<file path="config.mk">
export PLATFORM = ihp-sg13g2
export DESIGN_NAME = led_scanner
export DESIGN_NICKNAME = d
export VERILOG_FILES = /design/src/rtl/led_scanner_pkg.sv /design/src/rtl/led_scanner_stb_gen.sv /design/src/rtl/led_scanner.sv
export SDC_FILE = /design/constraint.sdc
export NUM_CORES = 1
export LEC_CHECK = 0
export BUFFER_PORTS_ARGS = -buffer_cell sg13g2_buf_2
export CAP_MARGIN = 10
export CORE_AREA = 20 20 92 102
export DETAILED_ROUTE_END_ITERATION = 6
export DIE_AREA = 0 0 112 122
export PLACE_DENSITY = 0.72
export SYNTH_ARGS = -nofsm -noshare
export SYNTH_HDL_FRONTEND = slang
export SYNTH_HIERARCHICAL = 1
export SYNTH_SLANG_ARGS = --single-unit
</file>
<file path="constraint.sdc">
create_clock -name i_clk -period 1.45 [get_ports i_clk]
set_input_delay 0.0725 -clock i_clk [delete_from_list [all_inputs] [get_ports i_clk]]
set_output_delay 0.0725 -clock i_clk [all_outputs]
set_load 0.01 [all_outputs]
</file>
<file path="src/rtl/led_scanner_pkg.sv">
// ============================================================================
//  Module : led_pkg
//  Shared pattern-mode encodings for the LED scanner and future display blocks.
//  Rev    : 1.0  initial release
// ============================================================================
`default_nettype none

package led_pkg;

    typedef logic [1:0] mode_t;

    localparam mode_t MODE_BOUNCE = 2'd0;
    localparam mode_t MODE_ROT_L  = 2'd1;
    localparam mode_t MODE_ROT_R  = 2'd2;
    localparam mode_t MODE_FILL   = 2'd3;

endpackage

`default_nettype wire

</file>
<file path="src/rtl/led_scanner_stb_gen.sv">
// ============================================================================
//  Module : stb_gen
//  Pausable prescaler: emits a combinational step strobe once every DIV cycles.
//  Rev    : 1.0  initial release
// ============================================================================
`default_nettype none

module stb_gen #(
    parameter int DIV = 10
) (
    input  logic i_clk,
    input  logic i_reset,
    input  logic i_pause,
    output logic o_stb
);

    localparam int            CW       = $clog2(DIV) + 1;
    localparam logic [CW-1:0] C_RELOAD = CW'(DIV - 1);
    localparam logic [CW-1:0] C_ONE    = CW'(1);

    logic [CW-1:0] r_cnt;

    // The strobe is taken straight from the count so consumers update on the reload edge.
    assign o_stb = ~i_pause & (r_cnt == '0);

    always_ff @(posedge i_clk) begin
        if (i_reset) begin
            r_cnt <= C_RELOAD;
        end else if (!i_pause) begin
            r_cnt <= (r_cnt == '0) ? C_RELOAD : (r_cnt - C_ONE);
        end
    end

endmodule

`default_nettype wire

</file>
<file path="src/rtl/led_scanner.sv">
// ============================================================================
//  Module : led_scanner
//  N-bit LED pattern generator (bounce / rotate-left / rotate-right / fill).
//  Optional PWM dimming is enabled with `define LED_SCANNER_PWM_EN.
//  Rev    : 1.0  initial release
// ============================================================================
`default_nettype none

module led_scanner
    import led_pkg::*;
#(
    parameter int NLEDS = 8,
    parameter int DIV   = 10
`ifdef LED_SCANNER_PWM_EN
   ,parameter int PWM_W = 4
`endif
) (
    input  logic             i_clk,
    input  logic             i_reset,
    input  logic [1:0]       i_mode,
    input  logic             i_pause,
`ifdef LED_SCANNER_PWM_EN
    input  logic [PWM_W-1:0] i_duty,
`endif
    output logic [NLEDS-1:0] o_led,
    output logic             o_step,
    output logic             o_dir
);

    localparam int            PW       = $clog2(NLEDS);
    localparam logic [PW-1:0] C_LAST   = PW'(NLEDS - 1);
    localparam logic [PW-1:0] C_PENULT = PW'(NLEDS - 2);
    localparam logic [PW-1:0] C_ONE    = PW'(1);

    logic             w_stb;
    logic [PW-1:0]    r_pos,     w_pos;
    logic             r_dir,     w_dir;
    mode_t            r_mode_q,  w_mode_q;
    logic [NLEDS-1:0] r_pattern, w_pattern;
    logic             r_step;

    stb_gen #(
        .DIV     (DIV)
    ) u_stb_gen (
        .i_clk   (i_clk),
        .i_reset (i_reset),
        .i_pause (i_pause),
        .o_stb   (w_stb)
    );

    always_ff @(posedge i_clk) begin
        if (i_reset) begin
            r_pos     <= '0;
            r_dir     <= 1'b0;
            r_mode_q  <= MODE_BOUNCE;
            r_pattern <= NLEDS'(1);
            r_step    <= 1'b0;
        end else begin
            r_pos     <= w_pos;
            r_dir     <= w_dir;
            r_mode_q  <= w_mode_q;
            r_pattern <= w_pattern;
            r_step    <= w_stb;
        end
    end

    always_comb begin
        w_pos     = r_pos;
        w_dir     = r_dir;
        w_mode_q  = r_mode_q;
        w_pattern = r_pattern;
        if (w_stb) begin
            if (i_mode != r_mode_q) begin
                // A mode change restarts the new pattern from LED 0.
                w_mode_q  = i_mode;
                w_pos     = '0;
                w_dir     = 1'b0;
                w_pattern = NLEDS'(1);
            end else begin
                case (r_mode_q)
                    MODE_BOUNCE: begin
                        if (!r_dir) begin
                            if (r_pos == C_LAST) begin
                                w_dir = 1'b1;
                                w_pos = C_PENULT;
                            end else begin
                                w_pos = r_pos + C_ONE;
                            end
                        end else begin
                            if (r_pos == '0) begin
                                w_dir = 1'b0;
                                w_pos = C_ONE;
                            end else begin
                                w_pos = r_pos - C_ONE;
                            end
                        end
                    end
                    MODE_ROT_R: w_pos = (r_pos == '0) ? C_LAST : (r_pos - C_ONE);
                    default:    w_pos = (r_pos == C_LAST) ? '0 : (r_pos + C_ONE);
                endcase
                for (int i = 0; i < NLEDS; i++) begin
                    w_pattern[i] = (r_mode_q == MODE_FILL) ? (PW'(i) <= w_pos)
                                                           : (PW'(i) == w_pos);
                end
            end
        end
    end

`ifdef LED_SCANNER_PWM_EN
    logic [PWM_W-1:0] r_pwm_cnt;
    logic             r_pwm_on;

    // Free-running so the dimming duty is unaffected by pause.
    always_ff @(posedge i_clk) begin
        if (i_reset) begin
            r_pwm_cnt <= '0;
            r_pwm_on  <= 1'b0;
        end else begin
            r_pwm_cnt <= r_pwm_cnt + PWM_W'(1);
            r_pwm_on  <= (r_pwm_cnt < i_duty);
        end
    end

    always_comb begin
        o_led  = r_pattern & {NLEDS{r_pwm_on}};
        o_step = r_step;
        o_dir  = r_dir;
    end
`else
    always_comb begin
        o_led  = r_pattern;
        o_step = r_step;
        o_dir  = r_dir;
    end
`endif

endmodule

`default_nettype wire
</file>
# Yosys cells after proc, flatten, opt, wreduce, memory -nomap -nowiden
# Index checks and enable logic that the tools add are counted.
# word_totals
ram_bits,0
word_cells,60
regBits,20
latch_bits,0
output_inout_bits,10
n_memories,0
in_bits,5
rom_bits,0
# classes
mux,24
n_lt_le_gt_ge,7
eq_ne,11
n_reduce_logical,7
n_mul,0
n_bitwise,2
n_div,0
addsub,3
n_shift,0
# ops
op,count
$mux 3,8
$mux 1,13
$eq 3x3->1 const A,4
$le 3x3->1 const A,4
$mux 8,1
$eq 2x3->1 const A,2
$le 2x3->1 const A,2
$logic_not 3->1,2
$pmux 3 s2,1
$logic_not 5->1,1
$mux 5,1
$sub 5x1->5 const B,1
$eq 2x2->1 const B,2
$reduce_and 2->1,2
$add 3x1->3 const B,1
$eq 1x3->1 const A,1
$eq 3x3->1 const B,1
$le 1x3->1 const A,1
$sub 3x1->3 const B,1
$logic_not 2->1,1
$ne 2x2->1,1
$reduce_bool 2->1,1
$and 1x1->1,1
$not 1->1,1

# Depth between registers and ports, before layout
# Gate-level depths: netlist of the first run.
# depth
ltp_word,9
depth_mapped,7

# Cells and area by module
# The synthesis of the first run kept the hierarchy.
# modules_own_cells
mod,instances,area_per_inst_um2,cells_per_inst
led_scanner,1,2001.0,149
stb_gen,1,430.0,21

# Least setup slack after synthesis of the first run
# OpenSTA, ideal clock, no wires.
# synth_path
path_kind,register -> register
startpoint,register u_stb_gen.r_cnt[0]
endpoint,"register r_pattern[6], in the netlist o_led[6]"
setup_ps,117
path_slack_ps,124
stages_incl_launch_ff,8
arrival_ps,1208
required_time_ps,1333
path_buffers,0
cell_sequence,dfrbpq_1 or3_1 nor4_2 inv_1 nor2_1 nand3_1 nor3_1 a21o_1
# synth_via
elab_chain_len,2
# synth_lines
element,line,source
start: declaration,led_scanner_stb_gen.sv:21,logic [CW-1:0] r_cnt;
start signal: assignment,led_scanner_stb_gen.sv:30,r_cnt <= (r_cnt == '0) ? C_RELOAD : (r_cnt - C_ONE);
$logic_not 5->1,led_scanner_stb_gen.sv:24,assign o_stb = ~i_pause & (r_cnt == '0);
$and 1x1->1,led_scanner_stb_gen.sv:24,
net w_stb,led_scanner.sv:35,logic w_stb;
end signal: assignment,led_scanner.sv:62,r_pattern <= w_pattern;
end: declaration,led_scanner.sv:39,"logic [NLEDS-1:0] r_pattern, w_pattern;"
# The timed path passes the listed nets, and every way through them passes these cells.
# A chain may end at the register's enable or synchronous reset.

# Worst setup path after layout of the first run
# layout_path
startpoint,register u_stb_gen.r_cnt[1]
endpoint,"register r_pattern[6], in the netlist o_led[6]"
# Same word-level chain as after synthesis.

==> results of run 1 <==
[per-stage QoR]
stage / worst slack, ns / instance area [sq um]
3_5_place_dp: 0.0945 / 2710
3_3_place_gp: 0.128 / 2710
4_1_cts: 0.0738 / 2790
2_1_floorplan: 0.124 / 2560
5_1_grt: -0.0170 / 2820
6_report: 0.110 / 2820
[logic make-up (layout without fill, tap and decap cells)]
logic type      after synthesis  count (layout)
buf+inv                      18              49
flops                        20              20
mux                           2               2
xor+xnor                      6               6
compound gates               43              43
other cells                   2              20
simple gates                 79              79
[critical path, delay by kind of cell (launching register included)]
kind / cells / cell delay, ns
AND/OR/NAND/NOR: 5 / 0.72
flip-flops: 1 / 0.20
buffers and inverters: 2 / 0.20
AO/OA/AOI/OAI: 1 / 0.09
[report_power, final]
| group | switching [mW] | internal, mW |
|---|---|---|
| clock network | 0.121 | 0.127 |
| logic | 0.0284 | 0.0182 |
| registers | 0.00732 | 0.749 |
[synth_stat cells (all sizes together)]
cell and n:
buf 11, nor2 14, nand3 8, nor4 2
o21ai 19, nand2b 9, a22oi 7, a221oi 3
nand3b 1, nand2 15, mux2 2, or2 2
and2 3, dfrbpq 20, inv 7, xnor2 3
nand4 1, or3 2, nor3 7, and3 1
a21o 4, a21oi 10, xor2 3, tiehi 2
nor2b 13, or4 1
[routing by layer]
metal	wire length (um)	vias up	share of wire	global-route usage
Metal2	2310	586	0.52	0.131
Metal5	0	-	0	0
Metal3	1900	53	0.43	0.0690
Metal1	-	682	-	-
Metal4	234	0	0.053	0
[repair_timing]
action                     in CTS  in global routing
setup endpoints to repair       0                  3
hold buffers                    0                  0
setup buffers                   0                  3
[flip-flops by register name, summed over array words and instances, names as in the netlist]
signal,count
r_pos,3
r_mode_q,2
o_step,1
o_led,8
o_dir,1
u_stb_gen/r_cnt,5
[placed cells by master (no fill, tap or decap), types with 3 or more instances in the layout]
master           instances
sg13g2_dfrbpq_1         20
sg13g2_a22oi_1           7
sg13g2_nand2b_1          9
sg13g2_inv_1             7
sg13g2_nor3_1            7
sg13g2_nor2b_1          13
sg13g2_nand3_1           8
sg13g2_buf_4             7
sg13g2_and2_1            3
sg13g2_tiehi            20
sg13g2_xor2_1            3
sg13g2_xnor2_1           3
sg13g2_nor2_1           13
sg13g2_buf_1            20
sg13g2_a21oi_1          10
sg13g2_a21o_1            4
sg13g2_a221oi_1          3
sg13g2_nand2_1          14
sg13g2_o21ai_1          19
sg13g2_buf_2            15
[path summary, 6_finish.rpt]
path	end	start
worst max register to register	o_led[6]	u_stb_gen/r_cnt[1]
worst min-delay path	u_stb_gen/r_cnt[1]	i_reset
worst min register to register	o_led[4]	o_led[4]
worst max-delay path	o_led[6]	u_stb_gen/r_cnt[1]
[layout make-up]
type / instances / share of cell area
clock buffers: 5 / 0.0257
inverters: 7 / 0.0135
multi-input cells: 130 / 0.452
flip-flops and latches: 20 / 0.347
tie cells: 20 / 0.0514
repair buffers: 37 / 0.110
==> reports/results.txt, run 1 <==
Synthesized instance count - 170
Detailed-router iteration count before antenna repair - 4
Simple-gate share of the synthesized area - 0.296
Die width - 112 um
Worst Hold Class - input port to flip-flop
Delay of the slowest cell on the worst path - 0.20 ns
Minimum period implied by the final worst setup slack - 1.34 ns
Highest clock rate - 747 MHz
Post-route insts no fill - 219
Post-synth design cell area - 2430 sq um
Vias - 1321
Worst reg-to-reg path cell count - 8
Max Cap Violations - 0
Antenna Cells - 0
Clock net sink count - 20
Post-route worst hold slack - 0.0542 ns
Total gr overflow - 0
Flops & latches, synth - 20
Final layout net count - 226
Share of final-layout standard cells stronger than drive strength 1 - 0.119
Yosys warns - 4
Number of top-level design ports - 15
Max Slew Vio Count - 0
Sequential element share of the synthesized area - 0.403
Clock latency on the worst-skew pair - 0.19 ns
Rel. slew slack - 0.883
Type of the worst setup path - flip-flop to flip-flop
Compound-Gate Fraction of Synth Area - 0.178
Largest buffer count on any clock path - 2
Worst-Margin Slew - 0.293 ns
Portion of netlist area occupied by mux cells - 0.0149
Dominant combinational cell family by area after synthesis - simple AND/OR/NAND/NOR gates
Die area - 13700 sq um
Setup slack of the most critical reg-to-reg path - 0.11 ns
Area taken by multi-input logic gates - 1280 sq um
Worst-path cell chain - or3_1 -> nor4_2 -> inv_1 -> nor2_1 -> nand3_1 -> buf_4 -> nor3_1 -> a21o_1
Post-cts repair resize count - 0
Arrival time of data at the critical path endpoint - 1.41 ns
Average size of a mapped cell - 14.3 sq um
Critical-path maximum fanout - 5
Number of max-fanout violations in the final report - 0
Number of well taps - 0
Growth of design area from synthesis to finish - 16.0%
Clock tree from TritonCTS - built
DRC violations left - 0
Share of the clock period used by the worst path - 0.924
Core Box Area - 5410 sq um
Total of fill cells in the finished design - 313
Fin util - 0.522
Peak supply drop - 4.08 mV
Maximum number of pins on one net before global-route repair - 9
Number of buffer cells added on primary ports - 14
DRC violation total after the first TritonRoute iteration - 78
Setup violators final - 0
Number of hold violations in the final report - 0
Via density per instance - 6.03
Wire length of the first global-routing pass - 7110 um
Critical-path cell with the highest stage delay - sg13g2_dfrbpq_1
Skew final - 0.00563 ns
Static leakage - 173 nW
Overall routed net length - 4450 um
Clock Tree Root - sg13g2_buf_4
Largest cells by area after synthesis - sg13g2_dfrbpq_1 40%, sg13g2_o21ai_1 7.1%, sg13g2_nor2b_1 4.9%
Placer congestion estimate - 0.472
H-tree depth - 2
Combined global-route utilization of all metal layers - 0.0478
Xor and xnor area share after synthesis - 0.0358
Mean routed wirelength per cell - 20.3 um
Number of global-route vias before repair - 1257
Starting density of the core - 0.450
Worst EP required - 1.52 ns
Category of the worst setup path capture point - flip-flop
Initial antenna violation count - 0
Kind of launch point of the worst setup path - flip-flop
Top-area cell type share of the netlist area - 0.403
Cells on Worst Hold Path - 2
Area of all sequential standard cells - 980 sq um
TritonCTS buffer count - 5
Total Negative Setup Slacks - 0 ns
Number of nets with antenna violations after routing - 0
Height of the die - 122 um
Outcome - finished, final reports clean
Power after layout - 1.05 mW
Placed insts - 211
FP Rows - 20
Clock-pin slew on the worst setup and hold paths - 0.04 ns
Library cells used by synthesis - 30
Cell type with the highest aggregate area in the netlist - sg13g2_dfrbpq_1
Detail Placement HPWL - 3540 um
Power density of the placed cells - 372 nW/um^2
No activity file was read; power rests on OpenSTA's default activity.
==> run 2: changes to the inputs <==
Settings changed: CORE_AREA 20 20 92 102 to 18 18 86 96, DIE_AREA 0 0 112 122 to 0 0 104 114, PLACE_DENSITY 0.72 to 0.73, SLEW_MARGIN from default to 15, SYNTH_HIERARCHICAL 1 to default.
==> run 2 against run 1 <==
Effect of this change:
- sequential share of layout area rose by 4.1 points
- die area fell by 13%
- first-iteration DRC count rose by 130%
- wire length fell by 8.9%
- via count fell by 15%
- largest cell class unchanged
==> reports/results.txt, run 2 <==
Clock net sink count - 20
Static leakage - 169 nW
Flops & latches, synth - 20
Max Slew Vio Count - 0
Vias - 1126
Post-route insts no fill - 188
Clock power frac - 0.235
Largest buffer count on any clock path - 2
Library cells used by synthesis - 28
Skew final - 0.00884 ns
Die width - 104 um
Share of the clock period used by the worst path - 0.912
Net Sw Frac - 0.150
Commonest non-fill, non-tap cells in the layout - 20 x sg13g2_dfrbpq_1, 20 x sg13g2_tiehi, 16 x sg13g2_nor2_1, 16 x sg13g2_a21oi_1
Detailed-router iteration count before antenna repair - 4
Unrepaired setup endpoints after global routing - false
Peak supply drop - 6.15 mV
Routed wire length on Metal4 - 253 um
Critical path origin - r_mode_q[1]
Switching power summed over all nets - 158 uW
Synthesized instance count - 146
DRC violations left - 0
Outcome - finished, final reports clean
Die area - 11900 sq um
Minimum period implied by the final worst setup slack - 1.32 ns
Share of final-layout standard cells stronger than drive strength 1 - 0.133
Cell type with the highest aggregate area in the netlist - sg13g2_dfrbpq_1
Combined global-route utilization of all metal layers - 0.0526
Number of max-fanout violations in the final report - 0
Placed insts - 183
Power density of the placed cells - 418 nW/um^2
Mean routed wirelength per cell - 21.5 um
Logic depth of the worst setup path including buffers - 7
Core Box Area - 5120 sq um
Via density per instance - 5.99
Terminus of the critical flop-to-flop path - o_led[6]
Largest cells by area after synthesis - sg13g2_dfrbpq_1 45%, sg13g2_a21oi_1 6.7%, sg13g2_nor2_1 5.3%
Rel. slew slack - 0.908
Comb power frac - 0.047
Growth of design area from synthesis to finish - 15.7%
Initial antenna violation count - 0
Detail Placement HPWL - 3180 um
Total gr overflow - 0
Portion of total power attributed to sequential cells - 0.718
Final layout net count - 195
Hold-fix buffer count after cts - 0
Type of the worst setup path - flip-flop to flip-flop
Dominant synthesized flop cell - sg13g2_dfrbpq_1
Critical-path maximum fanout - 8
Largest register FFs - 8
Leading post-synthesis cells by instance count - 20 x sg13g2_dfrbpq_1, 16 x sg13g2_a21oi_1, 16 x sg13g2_nor2_1
H-tree depth - 2
Kind of launch point of the worst setup path - flip-flop
Setup slack of the most critical reg-to-reg path - 0.13 ns
Dominant cell type by count on the critical path - sg13g2_nor4_1
Top-area cell type share of the netlist area - 0.449
Number of hold violations in the final report - 0
Category of the worst setup path capture point - flip-flop
Clock latency on the worst-skew pair - 0.19 ns
Number of buffer and inverter instances along the worst setup path - 1
Number of buffer cells added on primary ports - 14
TritonCTS buffer count - 5
Worst-Margin Slew - 0.230 ns
Clock tree from TritonCTS - built
DRC violation total after the first TritonRoute iteration - 177
DR WL Metal3 - 1490 um
Worst reg-to-reg path cell count - 7
Sequential element share of the synthesized area - 0.449
Height of the die - 114 um
Worst EP required - 1.52 ns
Number of post-CTS setup repair buffers - 0
Number of top-level design ports - 15
FP Rows - 20
Number of global-route vias before repair - 1100
Number of well taps - 0
Clock-pin slew on the worst setup and hold paths - 0.05 ns
Yosys warns - 1
Average size of a mapped cell - 14.9 sq um
Worst Hold Class - input port to flip-flop
Number of nets with antenna violations after routing - 0
Starting density of the core - 0.426
Highest clock rate - 756 MHz
Post-synth design cell area - 2180 sq um
Arrival time of data at the critical path endpoint - 1.39 ns
Maximum number of pins on one net before global-route repair - 9
Global-route Metal4 utilization - 0.00214
Most common cell in the netlist - sg13g2_dfrbpq_1
Critical-path cell with the highest stage delay - sg13g2_dfrbpq_1
Clock Tree Root - sg13g2_buf_4
Worst-path cell chain - buf_1 -> a21oi_1 -> nor4_1 -> a221oi_1 -> nand2b_1 -> nor4_1 -> a21o_1
Destination of the critical timing path - o_led[6]
Total Negative Setup Slacks - 0 ns
Metal3 track utilization from global routing - 0.0653
Busiest layer in global routing - Metal2
Post-cts repair resize count - 0
Delay of the slowest cell on the worst path - 0.28 ns
Metal2 layer wirelength in the final routing - 2310 um
Max Cap Violations - 0
Setup violators final - 0
R2r startpoint - r_mode_q[1]
Overall routed net length - 4050 um
Antenna Cells - 0
Placer congestion estimate - 0.462
Category of cells accounting for the largest share of critical-path delay - simple AND/OR/NAND/NOR gates
Routing usage on Metal2 - 0.157
Int Power - 897 uW
Wire length of the first global-routing pass - 6730 um
## run 2: per-layer routing
metal	share of wire	vias to the layer above
Metal5	0	-
Metal4	0.062	0
Metal3	0.37	48
Metal2	0.57	493
Metal1	-	585
## run 2: worst min path at each step
| stage | start | end | slack (ns) | depth (start not counted) |
|---|---|---|---|---|
| final | i_reset | r_pos[1] | 0.03 | 2 |
| after CTS | i_reset | r_pos[1] | 0.02 | 2 |
| after detailed placement | i_reset | r_pos[1] | 0.22 | 2 |
| after global routing | i_reset | r_pos[1] | 0.03 | 2 |
| after floorplan | i_mode[0] | r_mode_q[0] | 0.18 | 2 |
| after global placement | i_reset | r_pos[1] | 0.22 | 2 |
## run 2: final cells by class
class | count | area [sq um]
inverter | 3 | 16.3
multi-input combinational | 111 | 1070
sequential | 20 | 980
fill | 312 | 2590
timing repair buffer | 29 | 238
clock buffer | 5 | 72.6
tie | 20 | 145
## run 2: cells by family after synthesis
group | synth area share
AOI/OAI and AO/OA | 0.156
xor gates and xnor gates | 0.0466
buffers and inverters | 0.0557
DFF | 0.449
muxes | 0.00832
other | 0.00333
and+or+nand+nor | 0.280
## run 2: power by group through the flow
stage	combinational [mW]	sequential [mW]	clock [mW]
floorplan	0.0360	0.765	0
global placement	0.0467	0.766	0
detailed placement	0.0488	0.766	0
CTS	0.0491	0.757	0.254
global route	0.0563	0.758	0.279
finish	0.0497	0.758	0.248
## run 2: metrics by stage
step                hold slack (ns)  instance area [sq um]  power, mW  setup WS [ns]   util
finish                       0.0319                   2520       1.06          0.128  0.493
global route                 0.0253                   2520       1.09        0.00965  0.493
CTS                          0.0211                   2520       1.06          0.136  0.493
detailed placement            0.219                   2450      0.815          0.167  0.479
global placement              0.222                   2450      0.812          0.229  0.479
floorplan                     0.178                   2320      0.801          0.302      -
## run 2: worst register-to-register path, stage by stage (launching register included)
cell             delay, ns
sg13g2_dfrbpq_1       0.28
sg13g2_buf_1          0.18
sg13g2_a21oi_1        0.06
sg13g2_nor4_1         0.13
sg13g2_a221oi_1       0.10
sg13g2_nand2b_1       0.16
sg13g2_nor4_1         0.18
sg13g2_a21o_1         0.11
==> run 3: changes to the inputs <==
--- a/config.mk
+++ b/config.mk
@@ -9,6 +9,6 @@
 export CAP_MARGIN = 10
-export CORE_AREA = 18 18 86 96
+export CORE_AREA = 18 18 101 112
 export DETAILED_ROUTE_END_ITERATION = 6
-export DIE_AREA = 0 0 104 114
-export PLACE_DENSITY = 0.73
+export DIE_AREA = 0 0 119 130
+export PLACE_DENSITY = 0.56
 export SLEW_MARGIN = 15
==> constraint.sdc (replaced) <==
create_clock -name i_clk -period 1.45 [get_ports i_clk]
set_input_delay 0.145 -clock i_clk [delete_from_list [all_inputs] [get_ports i_clk]]
set_output_delay 0.145 -clock i_clk [all_outputs]
set_load 0.01 [all_outputs]
==> run 3 against run 2 <==
Effect of this change:
- first-iteration DRC count fell by 71%
- die area rose by 30%
- worst hold slack gained 0.077 ns
- critical endpoint is now o_led[5]
- highest routed layer unchanged
- power up 0.30%
- critical path type unchanged
- worst setup slack better by 0.075 ns
- sequential cell count did not move
- fmax increased by 6.0%
- clock power increased by 2%
==> reports/results.txt, run 3 (synthesis gave the netlist of run 2 again) <==
Outcome - finished, final reports clean
Post-cts repair resize count - 0
Unrepaired setup endpoints after global routing - false
Clock Tree Root - sg13g2_buf_4
Comb power frac - 0.046
Largest buffer count on any clock path - 2
Area taken by multi-input logic gates - 1070 sq um
Portion of total power attributed to sequential cells - 0.715
Power density of the placed cells - 416 nW/um^2
H-tree depth - 2
Die area - 15500 sq um
Clock net sink count - 20
Antenna Cells - 0
Initial antenna violation count - 0
Worst-Margin Slew - 0.242 ns
Fin util - 0.340
Share of the clock period used by the worst path - 0.860
Type of the worst setup path - flip-flop to flip-flop
Final Cell Area - 2540 sq um
Skew final - 0.00438 ns
Max Cap Violations - 0
Starting density of the core - 0.291
Core Box Area - 7490 sq um
Clock-pin slew on the worst setup and hold paths - 0.04 ns
Static leakage - 310 nW
Total of fill cells in the finished design - 538
TritonCTS buffer count - 5
Height of the die - 130 um
Die width - 119 um
Rel. slew slack - 0.903
Kind of launch point of the worst setup path - flip-flop
Arrival time of data at the critical path endpoint - 1.31 ns
Combined global-route utilization of all metal layers - 0.0363
Detailed-router iteration count before antenna repair - 4
Number of hold violations in the final report - 0
Number of global-route vias before repair - 1049
Number of post-CTS setup repair buffers - 0
Area of all sequential standard cells - 980 sq um
Hold-fix buffer count after cts - 0
Placer congestion estimate - 0.457
Clock latency on the worst-skew pair - 0.19 ns
Overall routed net length - 3820 um
Setup violators final - 0
Wire length of the first global-routing pass - 6200 um
Number of top-level design ports - 15
Total gr overflow - 0
Detail Placement HPWL - 2980 um
Worst EP required - 1.51 ns
Switching power summed over all nets - 161 uW
Growth of design area from synthesis to finish - 16.6%
Clock power frac - 0.239
Mean routed wirelength per cell - 20.0 um
Largest register FFs - 8
DRC violation total after the first TritonRoute iteration - 52
Worst Hold Class - input port to flip-flop
Number of well taps - 0
Number of max-fanout violations in the final report - 0
Final layout net count - 198
Number of nets with antenna violations after routing - 0
Total Negative Setup Slacks - 0 ns
Max Slew Vio Count - 0
Share of final-layout standard cells stronger than drive strength 1 - 0.126
Net Sw Frac - 0.152
DRC violations left - 0
Number of buffer cells added on primary ports - 14
Peak supply drop - 3.84 mV
Critical-path maximum fanout - 8
Commonest non-fill, non-tap cells in the layout - 20 x sg13g2_dfrbpq_1, 20 x sg13g2_tiehi, 18 x sg13g2_buf_1
Power after layout - 1.06 mW
Vias - 1041
Via density per instance - 5.45
Maximum number of pins on one net before global-route repair - 9
Highest clock rate - 802 MHz
Placed inst area - 2470 sq um
Int Power - 897 uW
FP Rows - 24
Clock tree from TritonCTS - built
Minimum period implied by the final worst setup slack - 1.25 ns
Category of the worst setup path capture point - flip-flop
-- run 3: metrics by stage --
stage                     hold slack, ns  worst slack, ns  std cells
after floorplan                    0.251            0.302        165
after global placement             0.274            0.237        186
after detailed placement           0.280            0.221        186
after CTS                          0.104            0.199        191
after global routing               0.108            0.120        191
final                              0.109            0.203        191
-- run 3: cell type report --
cell class / count / area share
repair buffers: 32 / 0.101
clock buffers: 5 / 0.0285
inverters: 3 / 0.00642
flip-flops and latches: 20 / 0.385
multi-input cells: 111 / 0.422
tie cells: 20 / 0.0571
-- run 3: critical path, cell delays in order (launching register included) --
cell             delay, ns
sg13g2_dfrbpq_1       0.19
sg13g2_buf_1          0.14
sg13g2_buf_1          0.14
sg13g2_nor2b_1        0.09
sg13g2_a22oi_1        0.08
sg13g2_nor2_1         0.07
sg13g2_nor2_1         0.08
sg13g2_or4_1          0.23
sg13g2_o21ai_1        0.10
-- run 3: final timing paths --
kind	from	end	slack (ns)	cells past startpoint
worst min register to register	o_led[4]	o_led[4]	0.28	2
worst min-delay path	i_reset	r_pos[1]	0.11	2
worst max-delay path	r_mode_q[0]	o_led[5]	0.20	8
worst max register to register	r_mode_q[0]	o_led[5]	0.20	8
-- run 3: power groups by stage --
stage                     logic, mW  clock network [mW]  registers [mW]
after global routing         0.0547               0.287           0.757
after global placement       0.0488                   0           0.766
after CTS                    0.0486               0.265           0.756
final                        0.0485               0.253           0.757
after floorplan              0.0360                   0           0.765
after detailed placement     0.0483                   0           0.766
-- run 3: per-layer routing --
layer	routed length [um]	GRT usage	vias to the layer above	share of wire
Metal1	-	-	589	-
Metal2	2250	0.0974	444	0.59
Metal3	1530	0.0528	8	0.40
Metal4	39	0	0	0.010
Metal5	0	0	-	0
